File: src/rtl/amstrad_mem_pkg.sv
// Shared types and constants for the Amstrad external-RAM scheduler.
package amstrad_mem_pkg;

    localparam int unsigned ADDR_W_DEF = 23;
    localparam logic [7:0]  BUS_IDLE   = 8'hFF;

    typedef enum logic [2:0] {
        ST_IDLE,
        ST_VID_LO,
        ST_VID_HI,
        ST_DL,
        ST_CPU
    } state_t;

    typedef enum logic [1:0] {
        REQ_VID,
        REQ_DL,
        REQ_CPU,
        REQ_NONE
    } req_id_t;

    // Fixed priority: video over download over CPU (later assignments win).
    function automatic req_id_t pick_req(input logic vid, input logic dl, input logic cpu);
        req_id_t id;
        id = REQ_NONE;
        if (cpu) id = REQ_CPU;
        if (dl)  id = REQ_DL;
        if (vid) id = REQ_VID;
        return id;
    endfunction

endpackage

File: src/rtl/amstrad_mem_slot.sv
// One-deep request holding register with a pending flag.
module amstrad_mem_slot #(
    parameter int unsigned W = 8
) (
    input  logic         clk,
    input  logic         reset,
    input  logic         load,
    input  logic         take,
    input  logic [W-1:0] din,
    output logic         pend,
    output logic [W-1:0] dout
);

    always_ff @(posedge clk) begin
        if (reset) begin
            pend <= 1'b0;
            dout <= '0;
        end else begin
            if (take) pend <= 1'b0;
            if (load) begin
                pend <= 1'b1;
                dout <= din;
            end
        end
    end

endmodule

File: src/rtl/amstrad_mem_sched.sv
// Arbitrates video, download and CPU accesses onto one byte-wide RAM port,
// with an ack watchdog that completes stalled accesses with idle-bus data.
module amstrad_mem_sched
    import amstrad_mem_pkg::*;
#(
    parameter int unsigned ADDR_W      = ADDR_W_DEF,
    parameter int unsigned ACK_TIMEOUT = 63
) (
    input  logic              clk,
    input  logic              reset,
    input  logic              cyc1MHz,
    input  logic [14:0]       vid_addr,
    output logic [15:0]       vid_data,
    output logic              vid_valid,
    output logic              vid_late,
    input  logic              cpu_rd,
    input  logic              cpu_wr,
    input  logic [ADDR_W-1:0] cpu_addr,
    input  logic [7:0]        cpu_wdata,
    output logic [7:0]        cpu_rdata,
    output logic              cpu_ack,
    input  logic              dl_wr,
    input  logic [ADDR_W-1:0] dl_addr,
    input  logic [7:0]        dl_data,
    output logic              dl_busy,
    output logic              ram_req,
    output logic              ram_we,
    output logic [ADDR_W-1:0] ram_addr,
    output logic [7:0]        ram_wdata,
    input  logic [7:0]        ram_rdata,
    input  logic              ram_ack,
    output logic              err
);

    localparam int unsigned WD_W  = $clog2(ACK_TIMEOUT + 1);
    localparam int unsigned DL_W  = ADDR_W + 8;
    localparam int unsigned CPU_W = ADDR_W + 9;

    state_t            state, state_d;
    logic [WD_W-1:0]   wd_cnt, wd_d;
    logic              vid_pend, vid_pend_d;
    logic [14:0]       vid_next, vid_next_d;
    logic [14:0]       vid_cur, vid_cur_d;
    logic [7:0]        vid_lo, vid_lo_d;
    logic              req_d, we_d, vvalid_d, vlate_d, ack_d, dlb_d, err_d;
    logic [ADDR_W-1:0] addr_d;
    logic [7:0]        wdata_d, rdata_d;
    logic [15:0]       vdata_d;

    logic              done, tmo, fin;
    logic [7:0]        rbyte;
    req_id_t           pick;
    logic              vid_take, dl_take, cpu_take, dl_load, cpu_load;
    logic              dl_pend, cpu_pend;
    logic [DL_W-1:0]   dl_q;
    logic [CPU_W-1:0]  cpu_q;

    amstrad_mem_slot #(.W(DL_W)) u_dl_slot (
        .clk   (clk),
        .reset (reset),
        .load  (dl_load),
        .take  (dl_take),
        .din   ({dl_addr, dl_data}),
        .pend  (dl_pend),
        .dout  (dl_q)
    );

    amstrad_mem_slot #(.W(CPU_W)) u_cpu_slot (
        .clk   (clk),
        .reset (reset),
        .load  (cpu_load),
        .take  (cpu_take),
        .din   ({cpu_wr, cpu_addr, cpu_wdata}),
        .pend  (cpu_pend),
        .dout  (cpu_q)
    );

    // Completion: a real ack, or the watchdog expiring while still unacked.
    assign done  = ram_req && ram_ack;
    assign tmo   = ram_req && !ram_ack && (wd_cnt == WD_W'(ACK_TIMEOUT - 1));
    assign fin   = done || tmo;
    assign rbyte = done ? ram_rdata : BUS_IDLE;
    assign pick  = pick_req(vid_pend, dl_pend, cpu_pend);

    assign dl_load  = dl_wr && !dl_busy;
    assign cpu_load = (cpu_rd || cpu_wr) && !cpu_ack && !cpu_pend && (state != ST_CPU);

    always_comb begin
        state_d  = state;
        req_d    = ram_req;
        we_d     = ram_we;
        addr_d   = ram_addr;
        wdata_d  = ram_wdata;
        wd_d     = ram_req ? wd_cnt + WD_W'(1) : wd_cnt;
        vid_cur_d = vid_cur;
        vid_lo_d = vid_lo;
        vdata_d  = vid_data;
        vvalid_d = 1'b0;
        rdata_d  = cpu_rdata;
        ack_d    = cpu_ack;
        dlb_d    = dl_busy;
        err_d    = err || tmo;
        vid_take = 1'b0;
        dl_take  = 1'b0;
        cpu_take = 1'b0;

        unique case (state)
            ST_IDLE: begin
                unique case (pick)
                    REQ_VID: begin
                        state_d   = ST_VID_LO;
                        req_d     = 1'b1;
                        we_d      = 1'b0;
                        addr_d    = ADDR_W'({vid_next, 1'b0});
                        vid_cur_d = vid_next;
                        vid_take  = 1'b1;
                        wd_d      = '0;
                    end
                    REQ_DL: begin
                        state_d = ST_DL;
                        req_d   = 1'b1;
                        we_d    = 1'b1;
                        addr_d  = dl_q[DL_W-1:8];
                        wdata_d = dl_q[7:0];
                        dl_take = 1'b1;
                        wd_d    = '0;
                    end
                    REQ_CPU: begin
                        state_d  = ST_CPU;
                        req_d    = 1'b1;
                        we_d     = cpu_q[CPU_W-1];
                        addr_d   = cpu_q[CPU_W-2:8];
                        wdata_d  = cpu_q[7:0];
                        cpu_take = 1'b1;
                        wd_d     = '0;
                    end
                    default: ;
                endcase
            end
            ST_VID_LO: begin
                if (fin) begin
                    req_d    = 1'b0;
                    vid_lo_d = rbyte;
                    state_d  = ST_VID_HI;
                end
            end
            ST_VID_HI: begin
                // Request is low only on entry; ack leaves the state.
                if (!ram_req) begin
                    req_d  = 1'b1;
                    addr_d = ADDR_W'({vid_cur, 1'b1});
                    wd_d   = '0;
                end else if (fin) begin
                    req_d    = 1'b0;
                    vdata_d  = {rbyte, vid_lo};
                    vvalid_d = 1'b1;
                    state_d  = ST_IDLE;
                end
            end
            ST_DL: begin
                if (fin) begin
                    req_d   = 1'b0;
                    dlb_d   = 1'b0;
                    state_d = ST_IDLE;
                end
            end
            ST_CPU: begin
                if (fin) begin
                    req_d   = 1'b0;
                    ack_d   = 1'b1;
                    if (!ram_we || tmo) rdata_d = rbyte;
                    state_d = ST_IDLE;
                end
            end
            default: state_d = ST_IDLE;
        endcase

        if (cpu_ack && !cpu_rd && !cpu_wr) ack_d = 1'b0;
        if (dl_load) dlb_d = 1'b1;

        // A new slot strobe always wins over an unstarted pending fetch.
        vid_pend_d = cyc1MHz ? 1'b1 : (vid_take ? 1'b0 : vid_pend);
        vid_next_d = cyc1MHz ? vid_addr : vid_next;
        vlate_d    = cyc1MHz && (state == ST_VID_LO || state == ST_VID_HI || vid_pend);
    end

    always_ff @(posedge clk) begin
        if (reset) begin
            state     <= ST_IDLE;
            wd_cnt    <= '0;
            vid_pend  <= 1'b0;
            vid_next  <= '0;
            vid_cur   <= '0;
            vid_lo    <= '0;
            ram_req   <= 1'b0;
            ram_we    <= 1'b0;
            ram_addr  <= '0;
            ram_wdata <= '0;
            vid_data  <= {BUS_IDLE, BUS_IDLE};
            vid_valid <= 1'b0;
            vid_late  <= 1'b0;
            cpu_rdata <= BUS_IDLE;
            cpu_ack   <= 1'b0;
            dl_busy   <= 1'b0;
            err       <= 1'b0;
        end else begin
            state     <= state_d;
            wd_cnt    <= wd_d;
            vid_pend  <= vid_pend_d;
            vid_next  <= vid_next_d;
            vid_cur   <= vid_cur_d;
            vid_lo    <= vid_lo_d;
            ram_req   <= req_d;
            ram_we    <= we_d;
            ram_addr  <= addr_d;
            ram_wdata <= wdata_d;
            vid_data  <= vdata_d;
            vid_valid <= vvalid_d;
            vid_late  <= vlate_d;
            cpu_rdata <= rdata_d;
            cpu_ack   <= ack_d;
            dl_busy   <= dlb_d;
            err       <= err_d;
        end
    end

endmodule
File: config.mk
export PLATFORM = ihp-sg13g2
export DESIGN_NAME = amstrad_mem_sched
export DESIGN_NICKNAME = d
export VERILOG_FILES = /design/src/rtl/amstrad_mem_pkg.sv /design/src/rtl/amstrad_mem_slot.sv /design/src/rtl/amstrad_mem_sched.sv
export SDC_FILE = /design/constraint.sdc
export NUM_CORES = 1
export LEC_CHECK = 0
export BUFFER_PORTS_ARGS = -buffer_cell sg13g2_buf_2
export CAP_MARGIN = 20
export CELL_PAD_IN_SITES_DETAIL_PLACEMENT = 1
export CELL_PAD_IN_SITES_GLOBAL_PLACEMENT = 1
export CORE_AREA = 18 18 217 220
export CTS_CLUSTER_DIAMETER = 100
export DETAILED_ROUTE_END_ITERATION = 16
export DIE_AREA = 0 0 235 238
export GPL_TIMING_DRIVEN = 0
export MAX_ROUTING_LAYER = Metal4
export PLACE_DENSITY_LB_ADDON = 0.3
export SKIP_LAST_GASP = 1
export SLEW_MARGIN = 20
export SYNTH_ARGS = -nofsm -noshare
export SYNTH_HDL_FRONTEND = slang
export SYNTH_SLANG_ARGS = --single-unit
File: constraint.sdc
create_clock -name clk -period 1.5 [get_ports clk]
set_clock_uncertainty 0.15 [all_clocks]
set_input_delay 0.225 -clock clk [delete_from_list [all_inputs] [get_ports clk]]
set_output_delay 0.225 -clock clk [all_outputs]
set_load 0.01 [all_outputs]
* Word-level counts from Yosys, hierarchy flattened
Index checks and enable logic that the tools add are counted.
** Storage, ports and cells
- Bits in registers :: 175
- Logic and storage cells :: 126
- Input port bits :: 92
- Output and inout port bits :: 62
** Operators by class
- Muxes and demuxes :: 38
- Reductions and logical operators :: 50
- Bitwise gates (word level) :: 2
- $add $sub $neg :: 1
- Eq/ne operators :: 14
** Operator list (number)
- $pmux W23 S3 :: 1
- $pmux W23 S2 :: 1
- $mux W23 :: 1
- $mux W1 :: 20
- $mux W6 :: 3
- $pmux W8 S2 :: 1
- $reduce_and A3 Y1 :: 5
- $reduce_bool A2 Y1 :: 7
- $pmux W3 S4 :: 1
- $pmux W6 S2 :: 1
- $reduce_and A2 Y1 :: 6
- $logic_and A1 B1 Y1 :: 10
- $mux W3 :: 3
- $pmux W3 S3 :: 1
- $reduce_or A3 Y1 :: 3
- $mux W8 :: 1
- $ne A2 B2 Y1 const B :: 4
- $logic_not A1 Y1 :: 7
- $add A6 B1 Y6 const B :: 1
- $eq A3 B2 Y1 const B :: 2
- $eq A6 B6 Y1 const B :: 1
- $logic_or A1 B1 Y1 :: 6
- $pmux W1 S3 :: 2
- $reduce_bool A3 Y1 :: 2
- 12 further kinds :: 15

* Depth between registers and ports, before layout
Gate-level depths: netlist of the first run.
- Depth after elaboration :: 8
- Mapped depth :: 9
- Mapped depth without buffers :: 5

* By module
From an unflattened synthesis of the first run, not the netlist that was laid out.
** Second synthesis, totals
- Cell total of the unflattened synthesis :: 982
- Area total of the unflattened synthesis :: 16605.0 um^2
** By module, submodules not included
- amstrad_mem_sched :: cells each 698, area an instance 10945.9 um^2, times used 1, seq. area each 5388.8 um^2
- amstrad_mem_slot (u_dl_slot) :: cells each 140, area an instance 2832.3 um^2, times used 1, seq. area each 1567.6 um^2
- amstrad_mem_slot (u_cpu_slot) :: cells each 144, area an instance 2826.8 um^2, times used 1, seq. area each 1616.6 um^2

* Worst setup path after synthesis of the first run
Ideal clock, no wire load.
- Path kind :: register to register
- Start :: reg wd_cnt[3]
- End :: reg vid_lo[5]
- Setup time :: 138 ps
- Stages on the path, launching flop included :: 9
- Path buffers :: 3
- Data arrival time :: 1077 ps
- Clock period less this slack :: 1365 ps
- Slack :: 135 ps
- Data required time :: 1212 ps
- Path through :: dfrbpq_1 -> nand4_1 -> or4_1 -> buf_4 -> and2_2 -> buf_8 -> nand2b_2 -> buf_8 -> a221oi_1
** Between the ends
- Cells in the longest elaborated chain, start to end :: 4
** Ends and longest elaborated chain
- start: declaration :: RTL line amstrad_mem_sched.sv:40 : logic [WD_W-1:0] wd_cnt, wd_d;
- start signal: assignment :: RTL line amstrad_mem_sched.sv:208 : wd_cnt <= wd_d;
- $eq A6 B6 Y1 :: RTL line amstrad_mem_sched.sv:80 : assign tmo = ram_req && !ram_ack && (wd_cnt == WD_W'(ACK_TIMEOUT - 1));
- $logic_and A1 B1 Y1 :: RTL line amstrad_mem_sched.sv:80
- $logic_or A1 B1 Y1 :: RTL line amstrad_mem_sched.sv:81 : assign fin = done || tmo;
- $reduce_and A2 Y1 (no line)
- end signal: assignment :: RTL line amstrad_mem_sched.sv:212 : vid_lo <= vid_lo_d;
- end: declaration :: RTL line amstrad_mem_sched.sv:44 : logic [7:0] vid_lo, vid_lo_d;
No other way between the ends.
A chain may end at the register's enable or synchronous reset.

* Worst setup path in the final report of the first run
- Start :: reg state[0]
- End :: reg ram_addr[10]
** Between the ends
- Cells in the longest elaborated chain, start to end :: 3
- Elaborated cells between the ends (all ways) :: 7
- Classes of those cells :: eq/ne (3); mux (1); reduce/logical (3)
** Ends and longest elaborated chain
- start: declaration :: RTL line amstrad_mem_sched.sv:39 : state_t state, state_d;
- start signal: assignment :: RTL line amstrad_mem_sched.sv:207 : state <= state_d;
- $logic_not A3 Y1 or $eq A3 B2 Y1 (tied branches) :: RTL line amstrad_mem_sched.sv:107 : unique case (state)
- $ne A4 B4 Y1 (no line) (tied with other cells)
- $reduce_and A3 Y1 (no line)
- end signal: assignment :: RTL line amstrad_mem_sched.sv:215 : ram_addr <= addr_d;
- end: declaration :: RTL line amstrad_mem_sched.sv:28 : output logic [ADDR_W-1:0] ram_addr,
Several ways; a longest one is shown, not always the timed one.

==> flow_metrics.env, run 1 <==
export IMPL_cts_tree="done"
export IMPL_first_pass_iters=5
export IMPL_violations="max-fanout violations, negative setup slack"
export IMPL_drv_slew=0
export IMPL_antennaDiodeCount=0
export IMPL_reg2reg_depth=9
export IMPL_drive_gt1_share_pct=20.6
export IMPL_ios=154
export IMPL_rsz0062_at_grt="true"
export IMPL_finalWorstSetupSlack_ns=-0.0105
export IMPL_reg2reg_slack_ns=-0.01
export IMPL_clkLatencyLatePin_ns=0.37
export IMPL_whs_endpoint="vid_data[15]$_SDFFE_PP1P_"
export IMPL_drc=0
export IMPL_n_tap_cell=0
export IMPL_hold_path_class="in -> reg"
export IMPL_ys_warn_count=1
export IMPL_wl_metal4_um=904
export IMPL_multi_input_area_um2=5300
export IMPL_root_buffer="buf_8"
export IMPL_cts_buffer_depth=3
export IMPL_rows=53
export IMPL_core_um2=39800
export IMPL_synth_area_leaders="dfrbpq_1, nand2_1, a21oi_1"
export IMPL_ys_types=36
export IMPL_critPathKind="reg -> reg"
export IMPL_regArea_um2=8580
export IMPL_drtAntennaViolNets=0
export IMPL_ys_ff_latch=175
export IMPL_yosysTopAreaCell="dfrbpq_1"
export IMPL_num_vias=7632
export IMPL_outcome="complete, but fails checks"
export IMPL_cts_sinks=175
export IMPL_dp_cells=1237
export IMPL_crit_fanout=8
export IMPL_postRouteWirelength_mm=41.0
export IMPL_drv_fanout=1
export IMPL_die_area_um2=55900
export IMPL_die_y_um=238
export IMPL_postSynthAreaPerCell_um2=17.2
export IMPL_synth_seq_area_share_pct=58.1
export IMPL_drt_wirelength_per_cell_um=28.5
export IMPL_power_density_nw_per_um2=651
export IMPL_required_ns=1.60
export IMPL_drt_initial_drc_count=368
export IMPL_fin_cells=1437
export IMPL_routed_via_density=5.31
export IMPL_tightest_slew_ns=0.267
export IMPL_synth_top_area_share_pct=58.1
export IMPL_slew_headroom_pct=89.4
export IMPL_hp_start="ram_rdata[7]"
export IMPL_dp_worst_setup_slack_ns=-0.515
export IMPL_grt_ovfl_total=0
export IMPL_grt_pass1_wl_mm=61.0
export IMPL_rr_startpoint="state[0]$_SDFFE_PP0P_"
export IMPL_dieWidth_um=235
export IMPL_finalCritPeriodShare_pct=101
export IMPL_synth_area_um2=14800
export IMPL_r2r_end="ram_addr[10]$_SDFFE_PP0P_"
export IMPL_cts_buffers_inserted=49
export IMPL_grt_pass1_vias=8323
export IMPL_port_buffers=151
export IMPL_fin_crit_ns=1.51
export IMPL_grt_total_usage_pct=13.1
export IMPL_wl_metal2_mm=22.2
export IMPL_htreeDepth=5
export IMPL_hold_depth=5
export IMPL_place_gp_congestion=0.652
export IMPL_nets=1516
export IMPL_max_freq_ghz=0.662
export IMPL_path_clk_slew_ns=0.03
export IMPL_layout_common_cells="nand2_1, buf_2, tiehi"
export IMPL_peakVddDrop_mv=15.7
export IMPL_place_hpwl_mm=29.4
export IMPL_maxCapViolCount=0
export IMPL_final_fill_count=2643
export IMPL_start_util_pct=37.1
export IMPL_grt_max_degree=17
export IMPL_cp_end_kind="register"
export IMPL_start_kind="register"
export IMPL_area_growth_pct=46.8
export IMPL_hold_viol=0
export IMPL_syn_inst=857
export IMPL_leakage_nw=1150
export IMPL_mostFrequentLayoutCell="nand2_1"
export IMPL_dr_wl_metal3_mm=17.9
export IMPL_critPathArrivalTime_ns=1.61
export IMPL_setup_viol=1
export IMPL_antenna_found_initial=0
## worst max path at each step
stage,startpoint,to,depth (start not counted)
2_1_floorplan,wd_cnt[3]$_SDFF_PP0_,vid_lo[5]$_SDFFE_PP0P_,8
3_3_place_gp,state[0]$_SDFFE_PP0P_,ram_addr[10]$_SDFFE_PP0P_,9
3_5_place_dp,state[0]$_SDFFE_PP0P_,ram_addr[8]$_SDFFE_PP0P_,11
4_1_cts,wd_cnt[4]$_SDFF_PP0_,vid_lo[5]$_SDFFE_PP0P_,8
5_1_grt,state[1]$_SDFFE_PP0P_,u_cpu_slot.dout[9]$_SDFFE_PP0P_,8
6_report,state[0]$_SDFFE_PP0P_,ram_addr[10]$_SDFFE_PP0P_,9
## flip-flops by register name (all words and copies together), names as in the netlist, 3 cells and up
| register | count |
|---|---|
| u_dl_slot.dout | 31 |
| cpu_rdata | 8 |
| state | 3 |
| wd_cnt | 6 |
| vid_next | 15 |
| ram_addr | 23 |
| vid_data | 16 |
| u_cpu_slot.dout | 32 |
| ram_wdata | 8 |
| vid_lo | 8 |
| vid_cur | 15 |
## power breakdown
| group | switching, mW | internal, mW | total [mW] |
|---|---|---|---|
| clock network | 1.63 | 3.20 | 4.82 |
| logic | 1.24 | 1.13 | 2.36 |
| registers | 0.154 | 6.77 | 6.92 |
## per-stage QoR
step                TNS, ns  area [um2]  hold slack, ns  total power [mW]  utilization [%]
floorplan                 0       16000           0.126              7.98                -
global placement    -0.0602       17400           0.122              8.63             43.7
detailed placement   -26.82       17800           0.129              8.76             44.7
CTS                       0       21200          0.0124              13.9             53.3
global route          -1.64       21700          0.0238              14.6             54.4
finish              -0.0105       21700          0.0434              14.1             54.4
## critical path, cell delays in order (launching register included)
cell and delay (ns):
dfrbpq_2 0.19, buf_8 0.08, buf_1 0.09, buf_1 0.10, nor3_2 0.14, buf_2 0.12, buf_4 0.12, a221oi_1 0.08
a221oi_1 0.21, a21o_1 0.12
## cells in the mapped netlist
cell        n
nand2_1   227
dfrbpq_1  175
a21oi_1   105
nor2_1     42
a221oi_1   39
buf_1      38
o21ai_1    32
inv_1      28
nand2b_1   25
a21o_1     17
buf_2      17
and2_1     15
nor3_1     15
a22oi_1    11
buf_4      11
nand3_1    10
mux2_1      9
buf_8       7
nor2b_1     4
and3_1      3
nor2_2      3
xnor2_1     3
a21oi_2     2
nor3_2      2
nor4_1      2
or2_1       2
or3_1       2
or4_1       2
xor2_1      2
and2_2      1
inv_2       1
nand2b_2    1
nand4_1     1
nor4_2      1
or3_2       1
tiehi       1
## metal layers
layer | GRT usage, % | share of wire [%]
Metal2 | 23.5 | 54
Metal3 | 15.1 | 44
Metal4 | 0.0458 | 2.2
Metal5 | - | 0
## what timing repair did
action	in CTS	in global routing
setup buffers	22	29
pin swaps	17	21
endpoints found under the hold margin	96	0
resized for setup	58	38
endpoints found under the setup margin	106	88
hold buffers	92	0
## layout make-up
cell class / instances / area share, %
sequential: 175 / 39.6
multi-input combinational: 579 / 24.5
timing repair buffer: 347 / 18.2
clock buffer: 49 / 6.94
tie: 175 / 5.86
buffer: 68 / 3.76
inverter: 29 / 0.737
clock inverter: 15 / 0.377
## kinds of logic after synthesis
family                 synth area share [%]
buffers and inverters                  6.20
XOR/XNOR                              0.492
AO/OA/AOI/OAI                          14.7
AND/OR/NAND/NOR                        19.3
flip-flops                             58.1
other                                0.0492
multiplexers                           1.11
Power figures use the tool's default switching activity.
==> run 2, diff against run 1 <==
- CORE_AREA: 18 18 217 220 -> 20 20 219 222
- DIE_AREA: 0 0 235 238 -> 0 0 239 242
==> run 2 against run 1 <==
Against the previous run:
- the flow still finishes with violations (max-fanout violations, negative setup slack)
- final cell count is 0.42% lower
- non-clock buffer count is 6 lower
- register-to-register slack hardly changed
- die area is 3.4% higher
- wire length is 0.20% higher
- design area hardly changed
- sequential cell count stayed put
- global-route usage is 0.24 points lower
- sequential share of layout area is 0.060 points higher
- via count is 0.52% lower
- first-iteration DRC count is 14% lower
- combinational power hardly changed
==> flow_metrics.env, run 2 (same netlist as run 1, synthesis figures left out) <==
export IMPL_outcome="complete, but fails checks"
export IMPL_violations="max-fanout violations, negative setup slack"
export IMPL_path_clk_slew_ns=0.03
export IMPL_whs_ns=0.0121
export IMPL_start_util_pct=37.8
export IMPL_critPathArrivalTime_ns=1.59
export IMPL_hold_viol=0
export IMPL_finalCritPeriodShare_pct=100
export IMPL_drc=0
export IMPL_root_buffer="buf_8"
export IMPL_port_buffers=151
export IMPL_routed_via_density=5.31
export IMPL_mostFrequentLayoutCell="nand2_1"
export IMPL_place_gp_congestion=0.690
export IMPL_nets=1510
export IMPL_cts_sinks=175
export IMPL_die_area_um2=57800
export IMPL_grt_pass1_wl_mm=61.5
export IMPL_drt_initial_drc_count=318
export IMPL_area_growth_pct=46.7
export IMPL_leakage_nw=1110
export IMPL_grt_total_usage_pct=12.8
export IMPL_start_kind="register"
export IMPL_core_um2=39100
export IMPL_ios=154
export IMPL_grt_ovfl_total=0
export IMPL_final_fill_count=2560
export IMPL_required_ns=1.58
export IMPL_slowest_delay_ns=0.19
export IMPL_antenna_found_initial=0
export IMPL_layout_common_cells="nand2_1, tiehi, buf_2"
export IMPL_p_total_mw=14.1
export IMPL_cts_tree="done"
export IMPL_die_y_um=242
export IMPL_cts_buffer_depth=3
export IMPL_critPathKind="reg -> reg"
export IMPL_dpl_cell_area_um2=17800
export IMPL_maxCapViolCount=0
export IMPL_largest_registers="u_cpu_slot.dout (32), u_dl_slot.dout (31), ram_addr (23)"
export IMPL_dp_worst_setup_slack_ns=-0.502
export IMPL_grt_pass1_vias=8335
export IMPL_cts_buffers_inserted=49
export IMPL_drt_wirelength_per_cell_um=28.7
export IMPL_dr_wl_metal3_mm=18.3
export IMPL_drv_slew=0
export IMPL_clkLatencyLatePin_ns=0.38
export IMPL_place_hpwl_mm=30.2
export IMPL_drtAntennaViolNets=0
export IMPL_largest_register_ffs=32
export IMPL_htreeDepth=5
export IMPL_slew_headroom_pct=90.0
export IMPL_design_area_um2=21600
export IMPL_grt_max_degree=17
export IMPL_wl_metal2_mm=21.9
export IMPL_cpMaxStageDelayCell="dfrbpq_2"
export IMPL_max_freq_ghz=0.665
export IMPL_setup_viol=2
export IMPL_drv_fanout=1
export IMPL_crit_path_cell_trace="buf_2 -> buf_4 -> and2_1 -> nor4_2 -> buf_2 -> buf_1 -> buf_4 -> buf_8 -> nand2_1 -> a21oi_1"
export IMPL_fin_cells=1431
export IMPL_fin_crit_ns=1.50
export IMPL_top_layer="Metal4"
export IMPL_cp_end_kind="register"
export IMPL_finalWorstSetupSlack_ns=-0.00425
export IMPL_rsz0062_at_grt="true"
export IMPL_n_tap_cell=0
export IMPL_crit_fanout=8
export IMPL_tightest_slew_ns=0.250
export IMPL_wl_metal4_um=855
export IMPL_dieWidth_um=239
export IMPL_num_vias=7592
export IMPL_dp_cells=1237
export IMPL_fin_util_pct=55.4
export IMPL_peakVddDrop_mv=25.9
export IMPL_rows=52
export IMPL_hold_path_class="in -> reg"
export IMPL_power_density_nw_per_um2=650
export IMPL_finalSetupTns_ns=-0.00521
export IMPL_postRouteWirelength_mm=41.1
export IMPL_regMostFlops="u_cpu_slot.dout"
export IMPL_drive_gt1_share_pct=21.2
export IMPL_antennaDiodeCount=0
export IMPL_first_pass_iters=4
## run 2: path summary, 6_finish.rpt
kind / slack [ns] / depth (start not counted) / endpoint / start
max: -0.004 / 10 / u_cpu_slot.dout[21]$_SDFFE_PP0P_ / state[2]$_SDFFE_PP0P_
min: 0.01 / 3 / vid_lo[2]$_SDFFE_PP0P_ / ram_rdata[2]
max reg2reg: -0.004 / 10 / u_cpu_slot.dout[21]$_SDFFE_PP0P_ / state[2]$_SDFFE_PP0P_
min reg2reg: 0.13 / 2 / ram_addr[22]$_SDFFE_PP0P_ / ram_addr[22]$_SDFFE_PP0P_
## run 2: critical path, delay by kind of cell (launching register included)
kind / cells / cell delay [ns]
DFF: 1 / 0.19
and+or+nand+nor: 3 / 0.30
buffers and inverters: 6 / 0.63
AOI/OAI and AO/OA: 1 / 0.09
## run 2: layout make-up
class,count,area (um2),area share (%)
Sequential cell,175,8590,39.7
Clock buffer,49,1500,6.95
Inverter,29,160,0.738
Tie cell,175,1270,5.87
Multi-Input combinational cell,579,5310,24.5
Buffer,69,816,3.77
Timing Repair Buffer,340,3920,18.1
Clock inverter,15,81.6,0.377
## run 2: metal layers
| metal | track usage [%] | vias up |
|---|---|---|
| Metal5 | - | - |
| Metal4 | 0.182 | 0 |
| Metal3 | 14.7 | 106 |
| Metal2 | 23.0 | 3484 |
| Metal1 | - | 4002 |
## run 2: repair_timing
item / in CTS / in global routing
setup endpoints to repair: 105 / 97
setup buffers: 20 / 26
pin swaps: 21 / 21
hold buffers: 88 / 0
endpoints found under the hold margin: 90 / 0
resized for setup: 59 / 44
## run 2: report_power, final
| group | switching (mW) | total, mW | internal [mW] |
|---|---|---|---|
| sequential | 0.155 | 6.93 | 6.77 |
| combinational | 1.24 | 2.37 | 1.13 |
| clock | 1.59 | 4.79 | 3.20 |
| total | 2.98 | 14.1 | 11.1 |
==> run 3, diff against run 2 <==
- CORE_AREA: 20 20 219 222 -> 20 20 214 217
- DIE_AREA: 0 0 239 242 -> 0 0 234 237
- SKIP_CTS_REPAIR_TIMING: default -> 1
- clock period: 1.5 -> 1.3 ns (I/O delays scaled with it)
==> run 3 against run 2 <==
Against the previous run:
- the run still ends with max-fanout violations, negative setup slack unresolved
- register-to-register slack worse by 0.21 ns
- sequential share of layout area is 1.6 points lower
- non-clock buffer count grew 18
- setup slack worse by 0.21 ns
- design area increased by 4.2%
- via count rose by 5.1%
- combinational power rose by 35%
- global-route usage hardly changed
- largest power group unchanged
- highest routed layer unchanged
==> flow_metrics.env, run 3 (same netlist as run 1, synthesis figures left out) <==
export IMPL_grt_total_usage_pct=12.8
export IMPL_crit_fanout=8
export IMPL_clkLatencyLatePin_ns=0.38
export IMPL_peakVddDrop_mv=22.4
export IMPL_critPathMostFrequentCell="buf_8"
export IMPL_grt_pass1_wl_mm=57.8
export IMPL_root_buffer="buf_8"
export IMPL_fin_crit_ns=1.51
export IMPL_mostFrequentLayoutCell="nand2_1"
export IMPL_area_growth_pct=52.9
export IMPL_ios=154
export IMPL_wl_metal4_mm=1.15
export IMPL_n_tap_cell=0
export IMPL_slowest_delay_ns=0.22
export IMPL_drive_gt1_share_pct=24.5
export IMPL_leakage_nw=964
export IMPL_maxCapViolCount=0
export IMPL_drc=0
export IMPL_dr_wl_metal3_mm=18.4
export IMPL_start_kind="register"
export IMPL_tightest_slew_ns=0.295
export IMPL_die_area_um2=55500
export IMPL_grt_max_degree=17
export IMPL_reg2reg_depth=9
export IMPL_drv_slew=0
export IMPL_wl_metal2_mm=25.1
export IMPL_cpMaxStageDelayCell="nor4_2"
export IMPL_place_hpwl_mm=30.0
export IMPL_path_clk_slew_ns=0.03
export IMPL_drv_fanout=1
export IMPL_grt_pass1_vias=7936
export IMPL_r2r_end="ram_addr[8]$_SDFFE_PP0P_"
export IMPL_cts_buffer_depth=3
export IMPL_antennaDiodeCount=0
export IMPL_max_freq_ghz=0.661
export IMPL_nets=1528
export IMPL_cts_tree="done"
export IMPL_antenna_found_initial=0
export IMPL_largest_registers="u_cpu_slot.dout (32), u_dl_slot.dout (31), ram_addr (23)"
export IMPL_routed_via_density=5.50
export IMPL_largest_register_ffs=32
export IMPL_critPathArrivalTime_ns=1.62
export IMPL_finalSetupTns_ns=-11.86
export IMPL_hold_viol=0
export IMPL_whs_ns=0.0261
export IMPL_start_util_pct=39.6
export IMPL_htreeDepth=5
export IMPL_place_gp_congestion=0.676
export IMPL_violations="max-fanout violations, negative setup slack"
export IMPL_port_buffers=151
export IMPL_num_vias=7976
export IMPL_first_pass_iters=4
export IMPL_drtAntennaViolNets=0
export IMPL_finalCritPeriodShare_pct=116
export IMPL_finalWorstSetupSlack_ns=-0.212
export IMPL_cts_buffers_inserted=49
export IMPL_critPathKind="reg -> reg"
export IMPL_worstSetupEndpoint="ram_addr[8]$_SDFFE_PP0P_"
export IMPL_rr_startpoint="ram_req$_SDFFE_PP0P_"
export IMPL_crit_path_cell_trace="buf_8 -> buf_8 -> nor4_2 -> o21ai_1 -> buf_4 -> buf_8 -> buf_16 -> a221oi_1 -> a21o_1"
export IMPL_dieWidth_um=234
export IMPL_cts_sinks=175
export IMPL_dp_worst_setup_slack_ns=-0.677
export IMPL_grt_ovfl_total=0
export IMPL_regMostFlops="u_cpu_slot.dout"
export IMPL_rows=51
export IMPL_hold_path_class="in -> reg"
export IMPL_rsz0062_at_grt="true"
export IMPL_core_um2=37300
export IMPL_required_ns=1.41
export IMPL_layout_common_cells="nand2_1, buf_2, tiehi"
export IMPL_postRouteWirelength_mm=44.7
export IMPL_slew_headroom_pct=88.2
export IMPL_reg2reg_slack_ns=-0.21
export IMPL_die_y_um=237
export IMPL_drt_wirelength_per_cell_um=30.8
export IMPL_drt_initial_drc_count=431
export IMPL_setup_viol=109
export IMPL_power_density_nw_per_um2=745
export IMPL_cp_end_kind="register"
export IMPL_outcome="complete, but fails checks"
export IMPL_cp_startpoint="ram_req$_SDFFE_PP0P_"
run 3: cell count changes in the layout (fill, tap and decap cells not counted), moves of 3 or more:
cell / delta
a21oi_2: +6
nand2_2: +17
nor2_2: +8
buf_4: -13
nor2_1: -8
a21oi_1: -6
buf_16: +12
buf_8: +16
nand2_1: -17
buf_2: +3
run 3: critical path: cells and delay by family (launching register included):
kind,cells,cell delay (ns)
buf+inv,5,0.43
compound gates,3,0.38
simple gates,1,0.22
flops,1,0.20
run 3: worst min-delay path by stage:
stage,start,endpoint,slack (ns),cells past startpoint
after CTS,dl_addr[0],u_dl_slot.dout[8]$_SDFFE_PP0P_,-0.19,3
after detailed placement,ram_addr[16]$_SDFFE_PP0P_,ram_addr[16]$_SDFFE_PP0P_,0.13,2
final,ram_rdata[2],vid_data[10]$_SDFFE_PP1P_,0.03,5
after global placement,ram_addr[20]$_SDFFE_PP0P_,ram_addr[20]$_SDFFE_PP0P_,0.12,2
after global routing,ram_rdata[2],vid_data[10]$_SDFFE_PP1P_,0.002,5
after floorplan,u_dl_slot.dout[22]$_SDFFE_PP0P_,u_dl_slot.dout[22]$_SDFFE_PP0P_,0.13,2
run 3: cell type report:
cell class                      count  area [um2]
Multi-Input combinational cell    579        5440
Clock buffer                       49        1500
Fill cell                        2389       14700
Buffer                             65         904
Timing Repair Buffer              362        4600
Sequential cell                   175        8590
Clock inverter                     15        81.6
Tie cell                          175        1270
Inverter                           29         160
run 3: per-layer routing:
metal   track usage [%]  part of all wire (%)  vias to the layer above
Metal5                -                     0                        -
Metal4                0                   2.6                        0
Metal3             14.8                    41                      143
Metal2             22.9                    56                     3805
Metal1                -                     -                     4028
run 3: where the power goes:
group	total (mW)	internal, mW	switching (mW)
clock	5.61	3.69	1.91
combinational	3.19	1.64	1.55
sequential	8.01	7.82	0.199
total	16.8	13.1	3.66
run 3: per-stage QoR:
| stage | instances | util [%] | area (um2) | total power, mW |
|---|---|---|---|---|
| 3_3_place_gp | 1182 | 46.6 | 17400 | 9.94 |
| 6_report | 1449 | 60.5 | 22600 | 16.8 |
| 2_1_floorplan | 1031 | - | 16000 | 9.21 |
| 3_5_place_dp | 1237 | 47.7 | 17800 | 10.1 |
| 4_1_cts | 1301 | 51.9 | 19400 | 15.6 |
| 5_1_grt | 1449 | 60.5 | 22600 | 17.3 |
